--- src/rtl/alu_pkg.sv ---
// Shared encodings for the execute-stage ALU: control codes, branch opcodes,
// and the multiply/divide sequencing states.
package alu_pkg;

    localparam logic [4:0] ALU_AND  = 5'b00000;
    localparam logic [4:0] ALU_OR   = 5'b00001;
    localparam logic [4:0] ALU_ADD  = 5'b00010;
    localparam logic [4:0] ALU_SUB  = 5'b00110;
    localparam logic [4:0] ALU_SLT  = 5'b00111;
    localparam logic [4:0] ALU_NOR  = 5'b01100;
    localparam logic [4:0] ALU_XOR  = 5'b01101;
    localparam logic [4:0] ALU_SLL  = 5'b10000;
    localparam logic [4:0] ALU_SRL  = 5'b11000;
    localparam logic [4:0] ALU_SRA  = 5'b11001;
    localparam logic [4:0] ALU_MULT = 5'b10100;
    localparam logic [4:0] ALU_DIV  = 5'b10101;
    localparam logic [4:0] ALU_MFHI = 5'b10110;
    localparam logic [4:0] ALU_MFLO = 5'b10111;
    localparam logic [4:0] ALU_MTHI = 5'b11100;
    localparam logic [4:0] ALU_MTLO = 5'b11101;

    localparam logic [5:0] OP_BLTZ = 6'h01;
    localparam logic [5:0] OP_BEQ  = 6'h04;
    localparam logic [5:0] OP_BNE  = 6'h05;
    localparam logic [5:0] OP_BLEZ = 6'h06;
    localparam logic [5:0] OP_BGTZ = 6'h07;

    typedef enum logic [2:0] {
        StIdle,
        StMul,
        StDiv,
        StFix,
        StDone
    } md_state_e;

endpackage

--- src/rtl/alu_md_iter.sv ---
// Iterative radix-2 unsigned multiply (shift-add) / restoring divide datapath.
// Runs WIDTH steps after start, then strobes done for one cycle.
module alu_md_iter #(
    parameter int unsigned WIDTH = 32
) (
    input  logic             clk,
    input  logic             reset_n,
    input  logic             start,
    input  logic             is_div,
    input  logic [WIDTH-1:0] op_a,
    input  logic [WIDTH-1:0] op_b,
    output logic             done,
    output logic [WIDTH-1:0] res_hi,
    output logic [WIDTH-1:0] res_lo
);

    localparam int unsigned CntW = $clog2(WIDTH);

    logic [WIDTH-1:0] hi_q, hi_d;
    logic [WIDTH-1:0] lo_q, lo_d;
    logic [WIDTH-1:0] b_q;
    logic [CntW-1:0]  cnt_q;
    logic             run_q;
    logic             div_q;
    logic             done_q;

    logic [WIDTH:0]   mul_sum;
    logic [WIDTH:0]   rem_sh;
    logic [WIDTH+1:0] diff;

    // hi holds the running partial product / remainder; lo holds the
    // multiplier being consumed or the dividend shifting out as quotient shifts in.
    always_comb begin
        mul_sum = {1'b0, hi_q} + (lo_q[0] ? {1'b0, b_q} : {(WIDTH+1){1'b0}});
        rem_sh  = {hi_q, lo_q[WIDTH-1]};
        diff    = {1'b0, rem_sh} - {2'b00, b_q};
        hi_d    = hi_q;
        lo_d    = lo_q;
        if (div_q) begin
            if (!diff[WIDTH+1]) begin
                hi_d = diff[WIDTH-1:0];
                lo_d = {lo_q[WIDTH-2:0], 1'b1};
            end else begin
                hi_d = rem_sh[WIDTH-1:0];
                lo_d = {lo_q[WIDTH-2:0], 1'b0};
            end
        end else begin
            hi_d = mul_sum[WIDTH:1];
            lo_d = {mul_sum[0], lo_q[WIDTH-1:1]};
        end
    end

    always_ff @(posedge clk or negedge reset_n) begin
        if (!reset_n) begin
            hi_q   <= '0;
            lo_q   <= '0;
            b_q    <= '0;
            cnt_q  <= '0;
            run_q  <= 1'b0;
            div_q  <= 1'b0;
            done_q <= 1'b0;
        end else begin
            done_q <= 1'b0;
            if (start) begin
                hi_q  <= '0;
                lo_q  <= op_a;
                b_q   <= op_b;
                cnt_q <= '0;
                run_q <= 1'b1;
                div_q <= is_div;
            end else if (run_q) begin
                hi_q  <= hi_d;
                lo_q  <= lo_d;
                cnt_q <= cnt_q + CntW'(1);
                if (cnt_q == CntW'(WIDTH - 1)) begin
                    run_q  <= 1'b0;
                    done_q <= 1'b1;
                end
            end
        end
    end

    assign done   = done_q;
    assign res_hi = hi_q;
    assign res_lo = lo_q;

endmodule

--- src/rtl/alu_md_unit.sv ---
// Execute-stage ALU with registered result, valid/ready handshake, branch
// evaluation and an iterative multiply/divide unit writing HI/LO.
module alu_md_unit
    import alu_pkg::*;
#(
    parameter int unsigned WIDTH   = 32,
    parameter int unsigned SHAMT_W = $clog2(WIDTH)
) (
    input  logic             clk,
    input  logic             reset_n,
    input  logic             in_valid,
    output logic             in_ready,
    input  logic [4:0]       alu_ctl,
    input  logic [5:0]       opcode,
    input  logic             sign,
    input  logic [WIDTH-1:0] in_a,
    input  logic [WIDTH-1:0] in_b,
    output logic             out_valid,
    output logic [WIDTH-1:0] out,
    output logic             branch_taken,
    output logic             busy
);

    md_state_e        state_q;
    logic [WIDTH-1:0] hi_q, lo_q;
    logic [WIDTH-1:0] out_q;
    logic             out_valid_q;
    logic             branch_q;
    logic             is_div_q;
    logic             neg_q;
    logic             neg_rem_q;
    logic             div_zero_q;
    logic [WIDTH-1:0] a_raw_q;

    logic             accept;
    logic             md_start;
    logic             md_done;
    logic [WIDTH-1:0] md_hi, md_lo;
    logic             a_neg, b_neg;
    logic [WIDTH-1:0] a_mag, b_mag;
    logic [WIDTH-1:0] alu_res;
    logic             branch_cond;
    logic [SHAMT_W-1:0] shamt;
    logic [2*WIDTH-1:0] prod_raw, prod_fix;
    logic [WIDTH-1:0] quot_fix, rem_fix;

    assign in_ready = (state_q == StIdle);
    assign busy     = (state_q != StIdle);
    assign accept   = in_valid && in_ready;
    assign md_start = accept && ((alu_ctl == ALU_MULT) || (alu_ctl == ALU_DIV));

    assign a_neg = sign & in_a[WIDTH-1];
    assign b_neg = sign & in_b[WIDTH-1];
    assign a_mag = a_neg ? (~in_a + 1'b1) : in_a;
    assign b_mag = b_neg ? (~in_b + 1'b1) : in_b;
    assign shamt = in_a[SHAMT_W-1:0];

    always_comb begin
        alu_res = '0;
        case (alu_ctl)
            ALU_AND:  alu_res = in_a & in_b;
            ALU_OR:   alu_res = in_a | in_b;
            ALU_ADD:  alu_res = in_a + in_b;
            ALU_SUB:  alu_res = in_a - in_b;
            ALU_SLT:  alu_res = {{(WIDTH-1){1'b0}},
                                 sign ? ($signed(in_a) < $signed(in_b)) : (in_a < in_b)};
            ALU_NOR:  alu_res = ~(in_a | in_b);
            ALU_XOR:  alu_res = in_a ^ in_b;
            ALU_SLL:  alu_res = in_b << shamt;
            ALU_SRL:  alu_res = in_b >> shamt;
            ALU_SRA:  alu_res = $signed(in_b) >>> shamt;
            ALU_MFHI: alu_res = hi_q;
            ALU_MFLO: alu_res = lo_q;
            ALU_MTHI: alu_res = in_a;
            ALU_MTLO: alu_res = in_a;
            default:  alu_res = '0;
        endcase
    end

    always_comb begin
        branch_cond = 1'b0;
        case (opcode)
            OP_BEQ:  branch_cond = (in_a == in_b);
            OP_BNE:  branch_cond = (in_a != in_b);
            OP_BLTZ: branch_cond = in_a[WIDTH-1];
            OP_BLEZ: branch_cond = in_a[WIDTH-1] || (in_a == '0);
            OP_BGTZ: branch_cond = !in_a[WIDTH-1] && (in_a != '0);
            default: branch_cond = 1'b0;
        endcase
    end

    // Sign correction of the unsigned iterative result.
    assign prod_raw = {md_hi, md_lo};
    assign prod_fix = neg_q ? (~prod_raw + 1'b1) : prod_raw;
    assign quot_fix = neg_q ? (~md_lo + 1'b1) : md_lo;
    assign rem_fix  = neg_rem_q ? (~md_hi + 1'b1) : md_hi;

    alu_md_iter #(
        .WIDTH (WIDTH)
    ) u_iter (
        .clk     (clk),
        .reset_n (reset_n),
        .start   (md_start),
        .is_div  (alu_ctl == ALU_DIV),
        .op_a    (a_mag),
        .op_b    (b_mag),
        .done    (md_done),
        .res_hi  (md_hi),
        .res_lo  (md_lo)
    );

    always_ff @(posedge clk or negedge reset_n) begin
        if (!reset_n) begin
            state_q     <= StIdle;
            hi_q        <= '0;
            lo_q        <= '0;
            out_q       <= '0;
            out_valid_q <= 1'b0;
            branch_q    <= 1'b0;
            is_div_q    <= 1'b0;
            neg_q       <= 1'b0;
            neg_rem_q   <= 1'b0;
            div_zero_q  <= 1'b0;
            a_raw_q     <= '0;
        end else begin
            out_valid_q <= 1'b0;
            case (state_q)
                StIdle: begin
                    if (accept) begin
                        if (md_start) begin
                            state_q    <= (alu_ctl == ALU_DIV) ? StDiv : StMul;
                            is_div_q   <= (alu_ctl == ALU_DIV);
                            neg_q      <= a_neg ^ b_neg;
                            neg_rem_q  <= a_neg;
                            div_zero_q <= (in_b == '0);
                            a_raw_q    <= in_a;
                        end else begin
                            out_q       <= alu_res;
                            branch_q    <= branch_cond;
                            out_valid_q <= 1'b1;
                            if (alu_ctl == ALU_MTHI) hi_q <= in_a;
                            if (alu_ctl == ALU_MTLO) lo_q <= in_a;
                        end
                    end
                end
                StMul, StDiv: begin
                    if (md_done) state_q <= StFix;
                end
                StFix: begin
                    if (!is_div_q) begin
                        {hi_q, lo_q} <= prod_fix;
                    end else if (div_zero_q) begin
                        lo_q <= '1;
                        hi_q <= a_raw_q;
                    end else begin
                        lo_q <= quot_fix;
                        hi_q <= rem_fix;
                    end
                    state_q <= StDone;
                end
                StDone: begin
                    out_q       <= lo_q;
                    branch_q    <= 1'b0;
                    out_valid_q <= 1'b1;
                    state_q     <= StIdle;
                end
                default: state_q <= StIdle;
            endcase
        end
    end

    assign out_valid    = out_valid_q;
    assign out          = out_q;
    assign branch_taken = branch_q;

endmodule
--- config.mk ---
export PLATFORM = asap7
export DESIGN_NAME = alu_md_unit
export DESIGN_NICKNAME = d
export VERILOG_FILES = /design/src/rtl/alu_pkg.sv /design/src/rtl/alu_md_iter.sv /design/src/rtl/alu_md_unit.sv
export SDC_FILE = /design/constraint.sdc
export NUM_CORES = 2
export LEC_CHECK = 0
export BUFFER_PORTS_ARGS = -buffer_cell BUFx2_ASAP7_75t_R
export CAP_MARGIN = 0
export CORE_AREA = 1 1 29.8 30
export CORNER = BC
export DETAILED_ROUTE_END_ITERATION = 10
export DIE_AREA = 0 0 30.8 31
export PLACE_DENSITY = 0.9
export SETUP_SLACK_MARGIN = 40.0
export SLEW_MARGIN = 20
export SYNTH_ARGS = -nofsm -noshare
export SYNTH_HDL_FRONTEND = slang
export SYNTH_SLANG_ARGS = --single-unit
--- constraint.sdc ---
# times in ps, capacitances in fF
create_clock -name clk -period 879 [get_ports clk]
set_clock_uncertainty 5 [all_clocks]
set_input_delay 175.8 -clock clk [delete_from_list [all_inputs] [get_ports clk]]
set_output_delay 175.8 -clock clk [all_outputs]
set_load 2 [all_outputs]
==> impl_metrics.py <==
metrics = {
    "cells_and_area": {
        "layout-drive-gt1-share_pct": 38.8,
        "final_core_utilization_pct": 60.1,
        "design.final.nets": 4261,
        "final_design_area_no_fill_um2": 499,
        "area_delta_synth_final_pct": 1.42,
        "antenna-diode-count": 0,
    },
    "worst_setup_path": {
        "worstPathArrival_ps": 575,
        "critical_path.cell_chain": "BUFx3, OR4x1, OR4x1, OR5x1, OR5x1, OR3x1, OR3x1, AND2x2, XNOR2x1, AND5x1, OA211x2",
        "critPathMaxStageDelay_ps": 56,
        "setup.worst_path.class": "input pin to flop",
        "critPathLaunchType": "input pin",
        "cpMaxStageDelayCell": "OR5x1_ASAP7_75t_R",
        "type_of_element_capturing_the_critical_path": "flop",
        "crit_buf_inv": 1,
        "critical_path_required_ps": 927,
        "cell_family_with_most_cp_delay": "simple AND/OR/NAND/NOR gates",
        "timing.critical_path.fanout_max": 42,
    },
    "placed_design": {
        "dp.final_hpwl_um": 11200,
        "port_buffers": 114,
        "gp_routability_congestion": 0.749,
        "postPlaceCellArea_um2": 492,
    },
    "floorplan": {
        "starting_utilization_of_the_core_area_pct": 59.3,
        "placeableCoreArea_um2": 830,
        "placementRows": 107,
        "dieHeight_um": 31,
        "fp.dieArea_um2": 955,
        "die_x_um": 30.8,
        "pin_count": 115,
    },
    "global_routing": {
        "grt_pass1_wl_um": 21800,
        "largest_net_degree_at_the_start_of_global_routing": 114,
        "gr_ovfl_total": 0,
        "first_global_vias": 37083,
        "grt_usage_pct": 18.1,
    },
    "synthesis": {
        "synth_xor_xnor_area_share_pct": 10.9,
        "synth-main-ff-cell": "DFFASRHQNx1_ASAP7_75t_R",
        "yosysWarnings": 1,
        "postSynthRegisterBits": 240,
        "syn-instance-count": 4174,
        "synth_comb_area_leader": "compound AO/OA/AOI/OAI gates",
        "synth_seq_area_share_pct": 18.5,
        "post-synth-top-area-fraction_pct": 18.5,
        "synth_area_per_cell_um2": 0.118,
        "synth_area_um2": 492,
        "synthTopCellsByArea": "DFFASRHQNx1_ASAP7_75t_R, XNOR2x2_ASAP7_75t_R, AO21x1_ASAP7_75t_R",
        "synth.distinct_cells": 51,
        "library_cell_occupying_the_most_area_in_the_post_synthesis_netlist": "DFFASRHQNx1_ASAP7_75t_R",
        "ys_async_sr_fraction_pct": 100,
        "post_synth_and_or_nand_nor_area_fraction_pct": 24.8,
        "synthAdderAreaFrac_pct": 1.80,
        "fraction_of_the_mapped_netlist_area_in_compound_gates_pct": 35.7,
    },
    "clock_tree": {
        "clock_tree_from_tritoncts": "built",
        "clock_slew_at_reported_path_ffs_ps": 15,
        "clock_latency_ps": 67,
        "cts_root_buf": "BUFx8_ASAP7_75t_R",
        "cts_h_tree_depth": 1,
        "clock_path_buffers": 3,
        "cts_resized": 0,
        "cts.repair_timing.setup_buffer_count": 0,
        "cts_inserted_buffers": 15,
        "sink_count": 240,
        "postCtsHoldBufs": 0,
    },
    "power_and_ir_drop": {
        "peakVddDrop_mv": 4.14,
        "leakage_nw": 311,
        "pwr_density_cell_mw_per_mm2": 8820,
        "total_power_w": 0.00440,
    },
    "detailed_routing": {
        "drtIter0Drc": 1762,
        "drtAntennaViolNets": 0,
        "route.vias.total": 44692,
        "drt-wirelength-per-cell_um": 3.42,
        "post_drt_via_cell_ratio": 10.0,
        "drc": 0,
        "routed_wirelength_um": 15200,
        "dr.pass1.iters": 6,
    },
    "sta": {
        "fin_crit_ps": 528,
        "grt_setup_unrepaired": "false",
        "final_min_period_over_clock_period_pct": 60.0,
        "fmax_mhz": 1890,
        "setup-tns-final_ps": 0,
        "finalHoldViolations": 0,
        "worst_slew_pin_slew_ps": 296,
        "finalSetupViolations": 0,
        "finalMaxSlewViolations": 0,
        "timing.slew.headroom_pct": 7.37,
    },
    "run": {
        "cap_violations": 0,
    },
    "status": {
        "run_status": "complete, no violations",
    },
    "hold_path": {
        "worstHoldPathType": "flop to flop",
    },
}
[final cells by class]
class,count,area (µm²)
Clock buffer,17,4.68
Clock inverter,8,1.28
Fill cell,4186,331
Inverter,256,11.2
Multi-Input combinational cell,3279,360
Sequential cell,240,91.0
Tap cell,268,7.81
Tie cell,240,10.5
Timing Repair Buffer,147,12.1
[registers in the layout, summed over array words and instances, names as in the netlist]
signal         flops
branch_taken       1
neg_q              1
is_div_q           1
out               32
a_raw_q           32
u_iter.b_q        32
u_iter.res_lo     32
neg_rem_q          1
u_iter.done        1
u_iter.run_q       1
lo_q              32
state_q            3
out_valid          1
hi_q              32
div_zero_q         1
u_iter.res_hi     32
u_iter.cnt_q       5
[path summary, 6_finish.rpt]
kind / from / slack (ps) / end / cells past startpoint
setup / recovery: in_a[0] / 351 / branch_taken / 11
hold / removal: hi_q[30] / 35 / hi_q[30] / 1
setup reg to reg: u_iter.res_hi[15] / 401 / u_iter.res_hi[27] / 10
hold reg to reg: hi_q[30] / 35 / hi_q[30] / 1
max in group asynchronous: reset_n / 539 / out[28] / 4
min in group asynchronous: reset_n / 100 / u_iter.res_hi[9] / 1
[metrics by stage]
step	instances	setup slack, ps	hold WS [ps]
finish	4455	351	34.7
global route	4455	355	35.8
CTS	4452	372	34.1
detailed placement	4427	304	33.7
global placement	4427	306	33.3
floorplan	4413	369	31.8
[cells in the final DEF, fill, tap and decap left out, types with 13 or more instances in the layout]
cell type,netlist,final
MAJx2_ASAP7_75t_R,63,63
AOI221x1_ASAP7_75t_R,26,26
BUFx3_ASAP7_75t_R,14,26
OAI22x1_ASAP7_75t_R,37,37
AOI211x1_ASAP7_75t_R,29,29
OA222x2_ASAP7_75t_R,13,13
AO21x1_ASAP7_75t_R,473,473
NAND2x1_ASAP7_75t_R,228,228
OA211x2_ASAP7_75t_R,280,280
AND5x1_ASAP7_75t_R,18,18
AOI21x1_ASAP7_75t_R,67,67
INVx1_ASAP7_75t_R,254,253
AO31x2_ASAP7_75t_R,14,14
OR2x2_ASAP7_75t_R,107,107
AND4x1_ASAP7_75t_R,81,80
OA22x2_ASAP7_75t_R,40,40
OA21x2_ASAP7_75t_R,270,270
AO221x1_ASAP7_75t_R,72,72
AO22x1_ASAP7_75t_R,33,33
XNOR2x2_ASAP7_75t_R,278,278
AO32x1_ASAP7_75t_R,54,54
AND3x1_ASAP7_75t_R,168,168
TIEHIx1_ASAP7_75t_R,1,240
AND2x2_ASAP7_75t_R,288,288
OAI21x1_ASAP7_75t_R,75,75
DFFASRHQNx1_ASAP7_75t_R,240,240
XOR2x2_ASAP7_75t_R,50,50
BUFx16f_ASAP7_75t_R,0,14
BUFx2_ASAP7_75t_R,381,113
OR3x1_ASAP7_75t_R,178,177
AOI22x1_ASAP7_75t_R,14,14
OR4x1_ASAP7_75t_R,48,48
OR5x1_ASAP7_75t_R,18,18
NOR2x1_ASAP7_75t_R,190,190
[Yosys cell counts, types with 3 or more instances]
cell type	n
INVx1_ASAP7_75t_R	254
FAx1_ASAP7_75t_R	3
MAJx2_ASAP7_75t_R	63
OAI22x1_ASAP7_75t_R	37
BUFx3_ASAP7_75t_R	14
OR4x1_ASAP7_75t_R	48
NAND2x1_ASAP7_75t_R	228
NAND3x1_ASAP7_75t_R	9
AO32x1_ASAP7_75t_R	54
OAI21x1_ASAP7_75t_R	75
OA21x2_ASAP7_75t_R	270
NOR3x1_ASAP7_75t_R	5
XNOR2x2_ASAP7_75t_R	278
OR3x4_ASAP7_75t_R	3
OR5x1_ASAP7_75t_R	18
OA31x2_ASAP7_75t_R	8
OA22x2_ASAP7_75t_R	40
AOI21x1_ASAP7_75t_R	67
XOR2x2_ASAP7_75t_R	50
OR3x1_ASAP7_75t_R	178
OA221x2_ASAP7_75t_R	6
AO31x2_ASAP7_75t_R	14
AOI211x1_ASAP7_75t_R	29
AO22x1_ASAP7_75t_R	33
AND3x1_ASAP7_75t_R	168
AO211x2_ASAP7_75t_R	9
AOI221x1_ASAP7_75t_R	26
AO222x2_ASAP7_75t_R	9
OA211x2_ASAP7_75t_R	280
NOR2x1_ASAP7_75t_R	190
OR2x2_ASAP7_75t_R	107
OA222x2_ASAP7_75t_R	13
AND4x1_ASAP7_75t_R	81
AND5x1_ASAP7_75t_R	18
AO221x1_ASAP7_75t_R	72
BUFx2_ASAP7_75t_R	381
XNOR2x1_ASAP7_75t_R	5
AO21x1_ASAP7_75t_R	473
AND2x2_ASAP7_75t_R	288
DFFASRHQNx1_ASAP7_75t_R	240
AOI22x1_ASAP7_75t_R	14
[logic make-up (layout without fill, tap and decap cells)]
| family | Yosys count | after routing |
|---|---|---|
| DFF | 240 | 240 |
| other | 1 | 240 |
| adders and majority gates | 66 | 66 |
| AOI/OAI and AO/OA | 1532 | 1532 |
| and+or+nand+nor | 1348 | 1348 |
| buffers and inverters | 654 | 428 |
| xor gates and xnor gates | 333 | 333 |
[worst reg2reg max path: stages, from the launching register on]
cell and delay (ps):
DFFASRHQNx1_ASAP7_75t_R 80, INVx1_ASAP7_75t_R 52, AO22x1_ASAP7_75t_R 34, AO32x1_ASAP7_75t_R 32, OA21x2_ASAP7_75t_R 20, AO221x1_ASAP7_75t_R 20, OA21x2_ASAP7_75t_R 36, NOR2x1_ASAP7_75t_R 76
OR4x1_ASAP7_75t_R 62, XNOR2x2_ASAP7_75t_R 23, AO221x1_ASAP7_75t_R 20
[power breakdown]
group,internal (W),switching (W)
combinational,0.00163,0.00135
clock,0.000157,0.000169
sequential,0.000700,0.000396
[layer usage]
| metal | up-vias | global-route usage, % | wire [µm] |
|---|---|---|---|
| M6 | 2 | 0.387 | 141 |
| M5 | 130 | 4.37 | 701 |
| M1 | 14822 | - | - |
| M3 | 5939 | 34.9 | 6920 |
| M7 | - | 0.0466 | 3 |
| M2 | 22919 | 39.9 | 4000 |
| M4 | 880 | 9.17 | 3460 |
Note: power is estimated with default switching activity, not from simulation.
